===== config.mk =====
export PLATFORM = ihp-sg13g2
export DESIGN_NAME = temporizador_bcd_flat
export DESIGN_NICKNAME = d
export VERILOG_FILES = /design/src/rtl/temporizador_bcd_if.sv /design/src/rtl/temporizador_bcd.sv /design/src/flat_wrapper.sv
export SDC_FILE = /design/constraint.sdc
export NUM_CORES = 1
export LEC_CHECK = 0
export ABC_AREA = 1
export BUFFER_PORTS_ARGS = -buffer_cell sg13g2_buf_4
export CORE_ASPECT_RATIO = 1.25
export CORE_MARGIN = 35
export CORE_UTILIZATION = 44
export CTS_BUF_LIST = sg13g2_buf_16
export CTS_CLUSTER_DIAMETER = 80
export DETAILED_ROUTE_END_ITERATION = 12
export GPL_ROUTABILITY_DRIVEN = 0
export PLACE_DENSITY_LB_ADDON = 0.12
export SLEW_MARGIN = 30
export SYNTH_ARGS = -nofsm -noshare
export SYNTH_HDL_FRONTEND = slang
export SYNTH_SLANG_ARGS = --single-unit

===== constraint.sdc =====
create_clock -name clk -period 2.1 [get_ports clk]
set_input_delay 0.21 -clock clk [delete_from_list [all_inputs] [get_ports clk]]
set_output_delay 0.21 -clock clk [all_outputs]
set_load 0.01 [all_outputs]

===== src/rtl/temporizador_bcd_if.sv =====
// Control and display bus of the BCD countdown timer: user-input pulses in,
// packed-BCD digits and status out.
interface temporizador_bcd_if;
    logic       tick_1hz;
    logic       Prog_on;
    logic [3:0] Cursor;
    logic       inc;
    logic       dec;
    logic       start;
    logic       stop;
    logic [7:0] digit_TimerHORA;
    logic [7:0] digit_TimerMIN;
    logic [7:0] digit_TimerSEG;
    logic       running;
    logic       timer_done;

    modport master (
        output tick_1hz, Prog_on, Cursor, inc, dec, start, stop,
        input  digit_TimerHORA, digit_TimerMIN, digit_TimerSEG, running, timer_done
    );

    modport slave (
        input  tick_1hz, Prog_on, Cursor, inc, dec, start, stop,
        output digit_TimerHORA, digit_TimerMIN, digit_TimerSEG, running, timer_done
    );
endinterface


===== src/rtl/temporizador_bcd.sv =====
// BCD hh:mm:ss countdown timer with per-field programming and a held
// terminal flag at 00:00:00.
//
// state | meaning
// IDLE  | value held, waiting for start
// PROG  | Prog_on high, inc/dec edit the field chosen by Cursor
// RUN   | one-second decrement on every tick_1hz
// DONE  | reached 00:00:00, timer_done held until stop/start
module temporizador_bcd #(
    parameter logic [7:0] HOUR_MAX = 8'h23
) (
    input  logic               clk,
    input  logic               reset,
    temporizador_bcd_if.slave  bus
);

    localparam logic [1:0] IDLE = 2'd0;
    localparam logic [1:0] PROG = 2'd1;
    localparam logic [1:0] RUN  = 2'd2;
    localparam logic [1:0] DONE = 2'd3;

    logic [1:0] r_state;
    logic [7:0] r_hora, r_min, r_seg;
    logic       r_running, r_done;

    logic [1:0] w_state_nxt;
    logic [7:0] w_hora_nxt, w_min_nxt, w_seg_nxt;
    logic [7:0] w_t_hora, w_t_min, w_t_seg;
    logic       w_edit;
    logic       w_nonzero;

    // Both helpers wrap at the field limits, so they also serve the borrow chain.
    function automatic logic [7:0] bcd_inc(input logic [7:0] v, input logic [7:0] vmax);
        if (v == vmax)
            return 8'h00;
        else if (v[3:0] == 4'd9)
            return {v[7:4] + 4'd1, 4'd0};
        else
            return {v[7:4], v[3:0] + 4'd1};
    endfunction

    function automatic logic [7:0] bcd_dec(input logic [7:0] v, input logic [7:0] vmax);
        if (v == 8'h00)
            return vmax;
        else if (v[3:0] == 4'd0)
            return {v[7:4] - 4'd1, 4'd9};
        else
            return {v[7:4], v[3:0] - 4'd1};
    endfunction

    assign w_nonzero = (r_hora != 8'h00) || (r_min != 8'h00) || (r_seg != 8'h00);
    assign w_edit    = bus.inc ^ bus.dec;

    assign w_t_seg  = bcd_dec(r_seg, 8'h59);
    assign w_t_min  = (r_seg == 8'h00) ? bcd_dec(r_min, 8'h59) : r_min;
    assign w_t_hora = (r_seg == 8'h00 && r_min == 8'h00) ? bcd_dec(r_hora, HOUR_MAX) : r_hora;

    always_comb begin
        w_state_nxt = r_state;
        w_hora_nxt  = r_hora;
        w_min_nxt   = r_min;
        w_seg_nxt   = r_seg;
        if (bus.Prog_on) begin
            w_state_nxt = PROG;
            // Edits only once already in PROG; the entry cycle just switches state.
            if (r_state == PROG && w_edit) begin
                case (bus.Cursor)
                    4'd6: w_hora_nxt = bus.inc ? bcd_inc(r_hora, HOUR_MAX) : bcd_dec(r_hora, HOUR_MAX);
                    4'd7: w_min_nxt  = bus.inc ? bcd_inc(r_min, 8'h59) : bcd_dec(r_min, 8'h59);
                    4'd8: w_seg_nxt  = bus.inc ? bcd_inc(r_seg, 8'h59) : bcd_dec(r_seg, 8'h59);
                    default: ;
                endcase
            end
        end else begin
            case (r_state)
                PROG: w_state_nxt = IDLE;
                IDLE: if (bus.start && w_nonzero) w_state_nxt = RUN;
                RUN: begin
                    if (bus.stop) begin
                        w_state_nxt = IDLE;
                    end else if (bus.tick_1hz) begin
                        w_hora_nxt = w_t_hora;
                        w_min_nxt  = w_t_min;
                        w_seg_nxt  = w_t_seg;
                        if ({w_t_hora, w_t_min, w_t_seg} == 24'h000000)
                            w_state_nxt = DONE;
                    end
                end
                DONE: if (bus.stop || bus.start) w_state_nxt = IDLE;
                default: w_state_nxt = IDLE;
            endcase
        end
    end

    always_ff @(posedge clk or negedge reset) begin
        if (!reset) begin
            r_state   <= IDLE;
            r_hora    <= 8'h00;
            r_min     <= 8'h00;
            r_seg     <= 8'h00;
            r_running <= 1'b0;
            r_done    <= 1'b0;
        end else begin
            r_state   <= w_state_nxt;
            r_hora    <= w_hora_nxt;
            r_min     <= w_min_nxt;
            r_seg     <= w_seg_nxt;
            r_running <= (w_state_nxt == RUN);
            r_done    <= (w_state_nxt == DONE);
        end
    end

    assign bus.digit_TimerHORA = r_hora;
    assign bus.digit_TimerMIN  = r_min;
    assign bus.digit_TimerSEG  = r_seg;
    assign bus.running         = r_running;
    assign bus.timer_done      = r_done;

endmodule

===== src/flat_wrapper.sv =====
// flat-port wrapper written by rule: the top's interface ports become plain ports
module temporizador_bcd_flat 
#(
    parameter logic [7:0] HOUR_MAX = 8'h23
)
  (clk, reset, bus_tick_1hz, bus_Prog_on, bus_Cursor, bus_inc, bus_dec, bus_start, bus_stop, bus_digit_TimerHORA, bus_digit_TimerMIN, bus_digit_TimerSEG, bus_running, bus_timer_done);
  temporizador_bcd_if bus_i ();
  input  logic clk;
  input  logic reset;
  input wire logic [$bits(bus_i.tick_1hz)-1:0] bus_tick_1hz;
  input wire logic [$bits(bus_i.Prog_on)-1:0] bus_Prog_on;
  input wire logic [$bits(bus_i.Cursor)-1:0] bus_Cursor;
  input wire logic [$bits(bus_i.inc)-1:0] bus_inc;
  input wire logic [$bits(bus_i.dec)-1:0] bus_dec;
  input wire logic [$bits(bus_i.start)-1:0] bus_start;
  input wire logic [$bits(bus_i.stop)-1:0] bus_stop;
  output wire logic [$bits(bus_i.digit_TimerHORA)-1:0] bus_digit_TimerHORA;
  output wire logic [$bits(bus_i.digit_TimerMIN)-1:0] bus_digit_TimerMIN;
  output wire logic [$bits(bus_i.digit_TimerSEG)-1:0] bus_digit_TimerSEG;
  output wire logic [$bits(bus_i.running)-1:0] bus_running;
  output wire logic [$bits(bus_i.timer_done)-1:0] bus_timer_done;
  assign bus_i.tick_1hz = bus_tick_1hz;
  assign bus_i.Prog_on = bus_Prog_on;
  assign bus_i.Cursor = bus_Cursor;
  assign bus_i.inc = bus_inc;
  assign bus_i.dec = bus_dec;
  assign bus_i.start = bus_start;
  assign bus_i.stop = bus_stop;
  assign bus_digit_TimerHORA = bus_i.digit_TimerHORA;
  assign bus_digit_TimerMIN = bus_i.digit_TimerMIN;
  assign bus_digit_TimerSEG = bus_i.digit_TimerSEG;
  assign bus_running = bus_i.running;
  assign bus_timer_done = bus_i.timer_done;
  temporizador_bcd #(.HOUR_MAX(HOUR_MAX)) u_core (.clk(clk), .reset(reset), .bus(bus_i));
endmodule

==> qor.csv, run 1 <==
stage,metric,value,unit
status,outcome,completed,
synthesis,sequential share of the synthesized area,0.314,
power_and_ir_drop,Pint,0.00144,W
floorplan,tap cells,0,
timing,final worst-path cycle share,0.792,
power_and_ir_drop,sequential share of power,0.464,
synthesis,dominant cells by area after synthesis,"dfrbpq_1 (31%), nand2_1 (16%), o21ai_1 (8.5%), nor2_1 (6.2%), inv_1 (5.5%)",
clocking,Longest Clk Path Bufs,2,
timing,max-slew violation count,0,
power_and_ir_drop,clock share of power,0.248,
timing,RSZ-0062 raised after global routing,no,
grt,initial antenna violation count,0,
worst_setup_path,startpoint class of the critical path,register,
worst_setup_path,Setup CP Type,register to register,
synthesis,Most used DFF post-synth,dfrbpq_1,
synthesis,top-count cell post-synth,nand2_1,
floorplan,CORE AREA,9400,sq um
layout,fillcell total,565,
clocking,clk root buf,buf_16,
route,vias after detailed routing,2619,
floorplan,die area,28900,sq um
clocking,Post-CTS Setup Inserts,0,
place,post-DP HPWL,8460,microns
synthesis,Ys Warns,1,
power_and_ir_drop,Switch Pwr,0.000568,W
clocking,CTS sink count,28,
layout,Util after Layout,0.543,
floorplan,die height,181,microns
grt,pin count of the biggest net entering global routing,9,
layout,Synth-to-Final Area Change,17.0,%
route,wl on Metal2,5120,microns
worst_setup_path,Required @ worst endpoint,2.11,ns
synthesis,synthesized area,4370,sq um
timing,relative slew slack,0.835,
worst_setup_path,worst-path fanout max,7,
timing,Worst Max-Slew Pin Slew,0.413,ns
worst_setup_path,worst stage delay on the critical path,0.27,ns
power_and_ir_drop,Comb pwr share,0.288,
route,drt first pass iters,4,
timing,final hold viol count,0,
power_and_ir_drop,P_leak,293,nW
timing,FMAX,602,MHz
timing,min Tclk post-route,1.66,ns
synthesis,Gate Count Post-Synth,381,
grt,first-pass GRT wire length,16200,microns
route,Metal3 WL,4550,microns
worst_setup_path,WP data arrival,1.67,ns
min_path,class of the worst hold path,input pin to asynchronous set/reset pin,
route,routed wl Metal4,543,microns
clocking,Post-CTS Hold Buffers,0,
synthesis,Synth top area share,0.314,
floorplan,initial core utilization,0.464,
timing,setup TNS,0,ns
route,Iter 0 DRT Violations,179,
synthesis,top post-synthesis cells by count,"nand2_1 (98), inv_1 (44), o21ai_1 (41)",
clocking,H-tree Lvls,2,
clocking,clock network latency to the later pin of the worst-skew pair,0.14,ns
floorplan,die width,159,microns
worst_setup_path,CP Capture Type,register,
run,Max Cap Violations,0,
synthesis,cell taking the most area after synthesis,dfrbpq_1,
route,wire per inst,24.0,microns
worst_setup_path,Crit-path slowest cell,nand3_1,
grt,Tot GR Track Use,0.0473,
timing,pins over their fanout limit,0,
grt,Overflow after GRT,0,
power_and_ir_drop,switching share of power,0.283,
route,vias per cell,6.16,
floorplan,Ports,38,
synthesis,synth unique cells,27,
route,# DRC,0,
route,"wirelength, routed",10200,microns
timing,clk_skew,0.00179,ns
synthesis,post-synthesis area per instance,11.5,sq um
clocking,CTS tree,built,
clocking,PostCTS Resize Cnt,0,
layout,Final nets,439,
floorplan,Site Rows,28,
synthesis,post-synth net total,393,
layout,share of cells above drive strength 1,0.144,
worst_setup_path,Worst path most repeated cell,nand3_1,
power_and_ir_drop,Max rail drop VDD,2.80,mV
power_and_ir_drop,PD cells,392,nW/um^2
place,Port Buffers,37,
route,post-route ant nets,0,
grt,vias in the first global route,2531,
clocking,Inserted Clock Buffers,5,
worst_setup_path,ordered cell list for the critical path,inv_1 > nand3_1 > nor2_2 > nand3_1 > nor2_2 > nand2_1 > nand2_2 > nand2_2 > nor2_1 > nand3_1 > a21oi_1,
synthesis,synthesized flop and latch total,28,
clocking,Worst-path clk slew,0.02,ns
timing,Final setup viols,0,
layout,number of diodes,0,
==> critical path: cells and delay by family, from the launching register on <==
kind	cells	cell delay, ns
compound gates	1	0.08
buf+inv	1	0.09
flops	1	0.21
simple gates	9	1.16
==> per-stage QoR <==
step                area, sq um  total power (W)  setup WS (ns)  cells  hold WS, ns
finish                     5110          0.00200          0.438    425        0.278
global route               5110          0.00212          0.269    425        0.276
CTS                        5110          0.00203          0.454    425        0.273
detailed placement         4880          0.00152          0.458    420        0.322
global placement           4880          0.00152          0.461    420        0.317
floorplan                  4370          0.00127          0.757    381        0.307
==> layout make-up <==
type | instances | area, sq um | share of cell area
timing repair buffer | 48 | 617 | 0.121
inverter | 45 | 250 | 0.0490
clock buffer | 5 | 227 | 0.0444
multi-input combinational | 299 | 2640 | 0.517
sequential | 28 | 1370 | 0.269
==> worst paths after layout <==
check	start	to	slack, ns	cells past startpoint
setup / recovery	u_core.bus.digit_TimerSEG[3]$_DFFE_PN0P_	u_core.bus.timer_done$_DFF_PN0_	0.44	11
hold / removal	reset	u_core.bus.digit_TimerHORA[4]$_DFFE_PN0P_	0.28	1
setup reg to reg	u_core.bus.digit_TimerSEG[3]$_DFFE_PN0P_	u_core.bus.timer_done$_DFF_PN0_	0.44	11
hold reg to reg	u_core.bus.digit_TimerHORA[0]$_DFFE_PN0P_	u_core.bus.digit_TimerHORA[0]$_DFFE_PN0P_	0.33	1
max in group asynchronous	reset	u_core.bus.digit_TimerMIN[1]$_DFFE_PN0P_	1.51	2
min in group clk	u_core.bus.digit_TimerHORA[0]$_DFFE_PN0P_	u_core.bus.digit_TimerHORA[0]$_DFFE_PN0P_	0.33	1
==> routing by layer <==
| layer | vias to the layer above | share of wire | global-route usage |
|---|---|---|---|
| Metal4 | 0 | 0.053 | 0 |
| Metal2 | 1169 | 0.50 | 0.120 |
| Metal5 | - | 0 | 0 |
| Metal3 | 91 | 0.45 | 0.0742 |
| Metal1 | 1359 | - | - |
==> power by group through the flow <==
stage | clock network, W | registers, W | logic [W]
detailed placement | 0 | 0.000936 | 0.000584
global placement | 0 | 0.000933 | 0.000587
global route | 0.000528 | 0.000944 | 0.000653
floorplan | 0 | 0.000934 | 0.000339
CTS | 0.000511 | 0.000930 | 0.000589
finish | 0.000497 | 0.000929 | 0.000578
==> logic make-up after synthesis <==
family          Yosys count  share of synthesized area
simple gates            211                      0.399
compound gates           75                      0.161
flops                    28                      0.314
xor+xnor                 12                     0.0399
mux                       1                    0.00416
buf+inv                  54                     0.0811
==> state kept, by name, indices dropped and copies added (netlist names) <==
signal	count
u_core.r_state	2
u_core.bus.digit_TimerMIN	8
u_core.bus.running	1
u_core.bus.digit_TimerSEG	8
u_core.bus.digit_TimerHORA	8
u_core.bus.timer_done	1
==> cells in the final DEF (no fill, tap or decap) <==
master / n
and3_1: 1
nor2_2: 6
nor2b_1: 5
mux2_1: 1
nor4_1: 8
nor4_2: 1
a22oi_1: 7
nor3_2: 1
o21ai_1: 41
xor2_1: 1
nand4_1: 4
dfrbpq_1: 28
nand2b_1: 5
a21oi_1: 24
inv_4: 1
inv_1: 44
nor3_1: 8
nor2_1: 37
and2_1: 3
xnor2_1: 11
nand3_1: 24
a21o_1: 3
nand2_2: 10
buf_1: 11
buf_4: 37
nand2_1: 98
buf_16: 5
(Power assumes the default switching activity.)
==> run 2: changes to the inputs <==
==> constraint.sdc (replaced) <==
create_clock -name clk -period 1.65 [get_ports clk]
set_input_delay 0.165 -clock clk [delete_from_list [all_inputs] [get_ports clk]]
set_output_delay 0.165 -clock clk [all_outputs]
set_load 0.01 [all_outputs]
==> run 2 against run 1 <==
  * Largest cell class unchanged
  * Setup slack worse by 0.30 ns
  * Final cell count increased by 4.9%
  * Clock power rose by 30%
  * Critical path depth unchanged
  * Flip-flop and latch count unchanged
  * Sequential share of layout area down 0.83 points
  * Highest routed layer unchanged
  * Maximum frequency rose by 9.9%
  * Non-clock buffer count up 21
  * Clock skew about the same
  * Critical path type unchanged
  * Register-to-register slack worse by 0.30 ns
==> qor.csv, run 2 (synthesis gave the netlist of run 1 again) <==
stage,metric,value,unit,change
floorplan,CORE AREA,9400,sq um,unchanged
layout,Seq. cell area,1370,sq um,+0.13%
clocking,Inserted Clock Buffers,5,,unchanged
layout,number of diodes,0,,unchanged
worst_setup_path,worst-case reg-to-reg path depth,11,,unchanged
timing,min Tclk post-route,1.51,ns,-0.149 ns
power_and_ir_drop,Max rail drop VDD,4.93,mV,+76%
route,Iter 0 DRT Violations,156,,-13%
timing,clk_skew,0.00155,ns,-0.000240 ns
route,wire per inst,23.1,microns,-3.8%
route,post-route ant nets,0,,unchanged
worst_setup_path,Crit-path slowest cell,dfrbpq_1,,
worst_setup_path,largest delay contributor family on the critical path,simple AND/OR/NAND/NOR gates,,
timing,pins over their fanout limit,0,,unchanged
floorplan,die area,28900,sq um,unchanged
worst_setup_path,worst stage delay on the critical path,0.22,ns,-0.05 ns
clocking,clk root buf,buf_16,,
route,vias after detailed routing,2697,,+3.0%
power_and_ir_drop,PD cells,491,nW/um^2,+25%
clocking,Worst-path clk slew,0.02,ns,about the same
timing,relative slew slack,0.840,,+0.00520
timing,Final setup viols,0,,unchanged
grt,vias in the first global route,2589,,+2.3%
route,"wirelength, routed",10300,microns,+0.93%
layout,most frequent cells in the layout,"nand2_1 (97), inv_1 (42), o21ai_1 (41), nor2_1 (37), buf_4 (37)",,
timing,FMAX,661,MHz,+9.9%
clocking,Post-CTS Hold Buffers,0,,unchanged
min_path,class of the worst hold path,input pin to asynchronous set/reset pin,,
floorplan,initial core utilization,0.464,,unchanged
worst_setup_path,CP Capture Type,register,,
layout,fillcell total,574,,+1.6%
layout,Synth-to-Final Area Change,20.9,%,
worst_setup_path,buffers plus inverters on the worst setup path,1,,unchanged
timing,final hold viol count,0,,unchanged
route,# DRC,0,,unchanged
grt,first-pass GRT wire length,15900,microns,-1.9%
worst_setup_path,worst reg2reg path startpoint,u_core.bus.digit_TimerMIN[4]$_DFFE_PN0P_,,
layout,design area,5280,sq um,+3.3%
worst_setup_path,Required @ worst endpoint,1.66,ns,-0.45 ns
clocking,clock network latency to the later pin of the worst-skew pair,0.14,ns,about the same
grt,initial antenna violation count,0,,unchanged
worst_setup_path,startpoint class of the critical path,register,,
worst_setup_path,ordered cell list for the critical path,nor2_1 > inv_1 > nor2_2 > nand3_1 > nor2_2 > nand2_2 > nand2_1 > nand2_2 > nor2_1 > nand3_1 > a21oi_2,,
worst_setup_path,Setup CP Type,register to register,,
grt,Overflow after GRT,0,,unchanged
worst_setup_path,WP data arrival,1.52,ns,-0.15 ns
worst_setup_path,Crit Reg-Reg Endpoint,u_core.bus.timer_done$_DFF_PN0_,,
timing,Worst Max-Slew Pin Slew,0.400,ns,-0.0130 ns
floorplan,Ports,38,,unchanged
layout,"Cell Count, Final, Fillers Out",446,,+4.9%
grt,Tot GR Track Use,0.0465,,-0.000764
floorplan,die width,159,microns,unchanged
floorplan,tap cells,0,,unchanged
timing,final worst-path cycle share,0.917,,+0.125
clocking,Longest Clk Path Bufs,2,,unchanged
route,drt first pass iters,4,,unchanged
place,dpl ws,0.0773,ns,-0.380 ns
timing,max-slew violation count,0,,unchanged
place,dpl cell area,4980,sq um,+2.1%
floorplan,die height,181,microns,unchanged
layout,Final nets,460,,+4.8%
grt,pin count of the biggest net entering global routing,9,,unchanged
route,vias per cell,6.05,,-1.9%
timing,fin worst setup slack,0.137,ns,-0.301 ns
worst_setup_path,flop2flop setup slack,0.14,ns,-0.30 ns
place,Port Buffers,37,,unchanged
run,Max Cap Violations,0,,unchanged
floorplan,Site Rows,28,,unchanged
clocking,H-tree Lvls,2,,unchanged
layout,share of cells above drive strength 1,0.152,,+0.00894
clocking,CTS sink count,28,,unchanged
power_and_ir_drop,P_leak,282,nW,-3.8%
status,outcome,completed,,
worst_setup_path,worst-path fanout max,7,,unchanged
layout,"commonest non-fill, non-tap cell in the layout",nand2_1,,
clocking,CTS tree,built,,
place,Placed Instances,434,,+3.3%
layout,Multi-input gate area,2650,sq um,+0.34%
place,post-DP HPWL,8490,microns,+0.29%
-- run 2: cell types whose count changed in the layout (fill, tap and decap cells not counted) --
| cell | change |
|---|---|
| nand2_2 | +1 |
| dfrbpq_1 | -1 |
| dfrbpq_2 | +1 |
| nand2_1 | -1 |
| inv_2 | +2 |
| buf_2 | +2 |
| buf_1 | +19 |
| a21oi_1 | -1 |
| a21oi_2 | +1 |
| inv_1 | -2 |
-- run 2: report_power, final --
group | switching, W | internal [W]
logic | 0.000460 | 0.000339
clock network | 0.000203 | 0.000442
registers | 0.0000789 | 0.00107
-- run 2: routing by layer --
metal	share of wire	routed length (microns)	track usage
Metal2	0.49	5090	0.113
Metal3	0.46	4700	0.0764
Metal4	0.049	510	0.000300
Metal5	0	0	0
-- run 2: worst max path at each step --
stage | start | to | slack [ns] | cells after the start
floorplan | u_core.bus.digit_TimerMIN[1]$_DFFE_PN0P_ | u_core.bus.timer_done$_DFF_PN0_ | 0.31 | 11
global placement | u_core.bus.digit_TimerSEG[4]$_DFFE_PN0P_ | u_core.bus.timer_done$_DFF_PN0_ | 0.05 | 12
detailed placement | u_core.bus.digit_TimerSEG[4]$_DFFE_PN0P_ | u_core.bus.timer_done$_DFF_PN0_ | 0.08 | 12
CTS | u_core.bus.digit_TimerSEG[4]$_DFFE_PN0P_ | u_core.bus.timer_done$_DFF_PN0_ | 0.06 | 12
global route | u_core.bus.digit_TimerSEG[1]$_DFFE_PN0P_ | u_core.bus.running$_DFF_PN0_ | -0.00002 | 14
finish | u_core.bus.digit_TimerMIN[4]$_DFFE_PN0P_ | u_core.bus.timer_done$_DFF_PN0_ | 0.14 | 11
-- run 2: area by class of cell --
| cell class | instances | area share |
|---|---|---|
| multi-input cells | 299 | 0.502 |
| flip-flops and latches | 28 | 0.260 |
| repair buffers | 69 | 0.146 |
| inverters | 45 | 0.0481 |
| clock buffers | 5 | 0.0430 |
-- run 2: metrics by stage --
step	hold WS [ns]	TNS, ns	utilization	total power, W
6_report	0.232	0	0.561	0.00259
5_1_grt	0.230	-0.0000233	0.561	0.00274
4_1_cts	0.228	0	0.554	0.00261
3_5_place_dp	0.317	0	0.530	0.00195
3_3_place_gp	0.316	0	0.530	0.00195
2_1_floorplan	0.262	0	-	0.00162
-- run 2: timing repair --
| action | in CTS | in global routing |
|---|---|---|
| setup buffers | 0 | 7 |
| hold endpoints to repair | 0 | 0 |
| setup endpoints to repair | 0 | 3 |
| resized for setup | 0 | 7 |
==> run 3: changes to the inputs <==
==> constraint.sdc (replaced) <==
create_clock -name clk -period 1.6 [get_ports clk]
set_input_delay 0.16 -clock clk [delete_from_list [all_inputs] [get_ports clk]]
set_output_delay 0.16 -clock clk [all_outputs]
set_load 0.01 [all_outputs]
==> run 3 against run 2 <==
  * Sequential power hardly changed
  * Clock skew hardly changed
  * Setup slack worse by 0.020 ns
  * Hold slack worse by 0.0026 ns
  * Register-to-register slack worse by 0.02 ns
  * First-iteration DRC count is 5.1% lower
==> qor.csv, run 3 (synthesis gave the netlist of run 1 again) <==
stage,metric,value,unit,change
timing,final worst-path cycle share,0.927,,+0.00982
power_and_ir_drop,Max rail drop VDD,5.58,mV,+13%
worst_setup_path,WP data arrival,1.49,ns,-0.03 ns
floorplan,Ports,38,,unchanged
worst_setup_path,CP Capture Type,register,,
floorplan,tap cells,0,,unchanged
layout,number of diodes,0,,unchanged
route,drt first pass iters,4,,unchanged
grt,Metal3 Use GR,0.0776,,+0.00118
timing,pins over their fanout limit,0,,unchanged
clocking,clock network latency to the later pin of the worst-skew pair,0.14,ns,about the same
place,Port Buffers,37,,unchanged
timing,min Tclk post-route,1.48,ns,-0.0301 ns
place,Placed Instances,442,,+1.8%
clocking,clk root buf,buf_16,,
timing,Worst Max-Slew Pin Slew,0.408,ns,+0.00822 ns
route,wire per inst,23.3,microns,+0.66%
worst_setup_path,Required @ worst endpoint,1.61,ns,-0.05 ns
route,Iter 0 DRT Violations,148,,-5.1%
worst_setup_path,Worst Setup EP,u_core.bus.timer_done$_DFF_PN0_,,
clocking,Post-CTS Hold Buffers,0,,unchanged
route,vias per cell,6.17,,+2.1%
clocking,Longest Clk Path Bufs,2,,unchanged
timing,final hold viol count,0,,unchanged
clocking,Inserted Clock Buffers,5,,unchanged
timing,RSZ-0062 raised after global routing,yes,,
worst_setup_path,worst reg2reg path startpoint,u_core.bus.digit_TimerSEG[1]$_DFFE_PN0P_,,
worst_setup_path,startpoint class of the critical path,register,,
clocking,Worst-path clk slew,0.02,ns,about the same
timing,FMAX,674,MHz,+2.0%
floorplan,die area,28900,sq um,unchanged
worst_setup_path,crit path from,u_core.bus.digit_TimerSEG[1]$_DFFE_PN0P_,,
run,Max Cap Violations,0,,unchanged
worst_setup_path,flop2flop setup slack,0.12,ns,-0.02 ns
clocking,H-tree Lvls,2,,unchanged
power_and_ir_drop,P_leak,282,nW,+0.22%
worst_setup_path,Setup CP Type,register to register,,
layout,"commonest non-fill, non-tap cell in the layout",nand2_1,,
layout,"Cell Count, Final, Fillers Out",451,,+1.1%
place,post-DP HPWL,8620,microns,+1.6%
floorplan,initial core utilization,0.464,,unchanged
layout,most frequent cells in the layout,"nand2_1 (97), inv_1 (44), o21ai_1 (41), buf_4 (37), nor2_1 (36)",,
route,# DRC,0,,unchanged
route,post-route ant nets,0,,unchanged
route,vias after detailed routing,2784,,+3.2%
grt,Tot GR Track Use,0.0480,,+0.00149
floorplan,die width,159,microns,unchanged
power_and_ir_drop,PD cells,505,nW/um^2,+2.7%
timing,max-slew violation count,0,,unchanged
grt,first-pass GRT wire length,16500,microns,+3.6%
power_and_ir_drop,Final Power,0.00268,W,+3.5%
grt,pin count of the biggest net entering global routing,9,,unchanged
layout,share of cells above drive strength 1,0.151,,-0.00169
grt,Overflow after GRT,0,,unchanged
layout,Multi-input gate area,2650,sq um,+0.21%
timing,Final setup viols,0,,unchanged
layout,fillcell total,560,,-2.4%
grt,vias in the first global route,2673,,+3.2%
layout,Synth-to-Final Area Change,21.8,%,
timing,clk_skew,0.00166,ns,+0.000116 ns
grt,Metal2 GRT Util,0.119,,+0.00555
status,outcome,completed,,
floorplan,die height,181,microns,unchanged
layout,Final nets,465,,+1.1%
layout,Seq. cell area,1370,sq um,-0.13%
grt,Metal4 Use GR,0,,-0.000300
worst_setup_path,worst-case reg-to-reg path depth,12,,+1
worst_setup_path,worst-path fanout max,7,,unchanged
min_path,class of the worst hold path,input pin to asynchronous set/reset pin,,
worst_setup_path,Crit Reg-Reg Endpoint,u_core.bus.timer_done$_DFF_PN0_,,
route,"wirelength, routed",10500,microns,+1.8%
grt,initial antenna violation count,0,,unchanged
timing,relative slew slack,0.837,,-0.00328
grt,GR peak layer,Metal2,,
clocking,CTS tree,built,,
floorplan,Site Rows,28,,unchanged
clocking,CTS sink count,28,,unchanged
floorplan,CORE AREA,9400,sq um,unchanged
-- run 3: changes by cell type in the layout (fill, tap and decap cells not counted), moves of 2 or more --
cell   previous run  this run
buf_1            30        33
buf_2             2         4
inv_1            42        44
inv_2             2         0
-- run 3: per-stage QoR --
step | util | hold slack (ns) | setup TNS, ns | setup WS (ns) | area [sq um]
final | 0.566 | 0.229 | 0 | 0.117 | 5320
after detailed placement | 0.536 | 0.332 | 0 | 0.0324 | 5040
after global placement | 0.536 | 0.318 | 0 | 0.0421 | 5040
after global routing | 0.566 | 0.227 | -0.0231 | -0.0167 | 5320
after floorplan | - | 0.257 | 0 | 0.257 | 4370
after CTS | 0.561 | 0.221 | 0 | 0.0133 | 5270
-- run 3: how the worst min path moves through the flow --
stage          slack (ns)  cells after the start                                   endpoint
3_5_place_dp         0.33                      2  u_core.bus.digit_TimerHORA[1]$_DFFE_PN0P_
3_3_place_gp         0.32                      2  u_core.bus.digit_TimerHORA[5]$_DFFE_PN0P_
4_1_cts              0.22                      1  u_core.bus.digit_TimerHORA[4]$_DFFE_PN0P_
6_report             0.23                      1  u_core.bus.digit_TimerHORA[4]$_DFFE_PN0P_
2_1_floorplan        0.26                      0  u_core.bus.digit_TimerHORA[0]$_DFFE_PN0P_
5_1_grt              0.23                      1  u_core.bus.digit_TimerHORA[0]$_DFFE_PN0P_
-- run 3: final cells by class --
cell class                 instances  share of cell area
clock buffer                       5              0.0427
sequential                        28               0.258
inverter                          45              0.0471
multi-input combinational        299               0.499
timing repair buffer              74               0.153
-- run 3: routing by layer --
layer,part of all wire,wire [microns],vias up
Metal1,-,-,1415
Metal2,0.50,5280,1280
Metal3,0.46,4780,89
Metal4,0.041,431,0
Metal5,0,0,-
-- run 3: power breakdown --
part / switching [W] / internal [W] / total [W]
sequential: 0.0000732 / 0.00110 / 0.00117
clock: 0.000205 / 0.000455 / 0.000661
combinational: 0.000493 / 0.000355 / 0.000847
total: 0.000771 / 0.00191 / 0.00268
-- run 3: what timing repair did --
action                                  CTS  global route
resized for setup                         0             4
endpoints found under the setup margin    0             8
setup buffers                             0             4
-- run 3: worst max-delay path: stages, from the launching register on --
cell and delay (ns):
dfrbpq_1 0.20, nor2_2 0.08, nand3_1 0.13, nor2_2 0.10, nand3_1 0.11, buf_1 0.11, nor2_2 0.15, nand2_1 0.10
nand2_2 0.06, nand2_2 0.05, nor2_1 0.06, nand3_1 0.14, a21oi_1 0.09
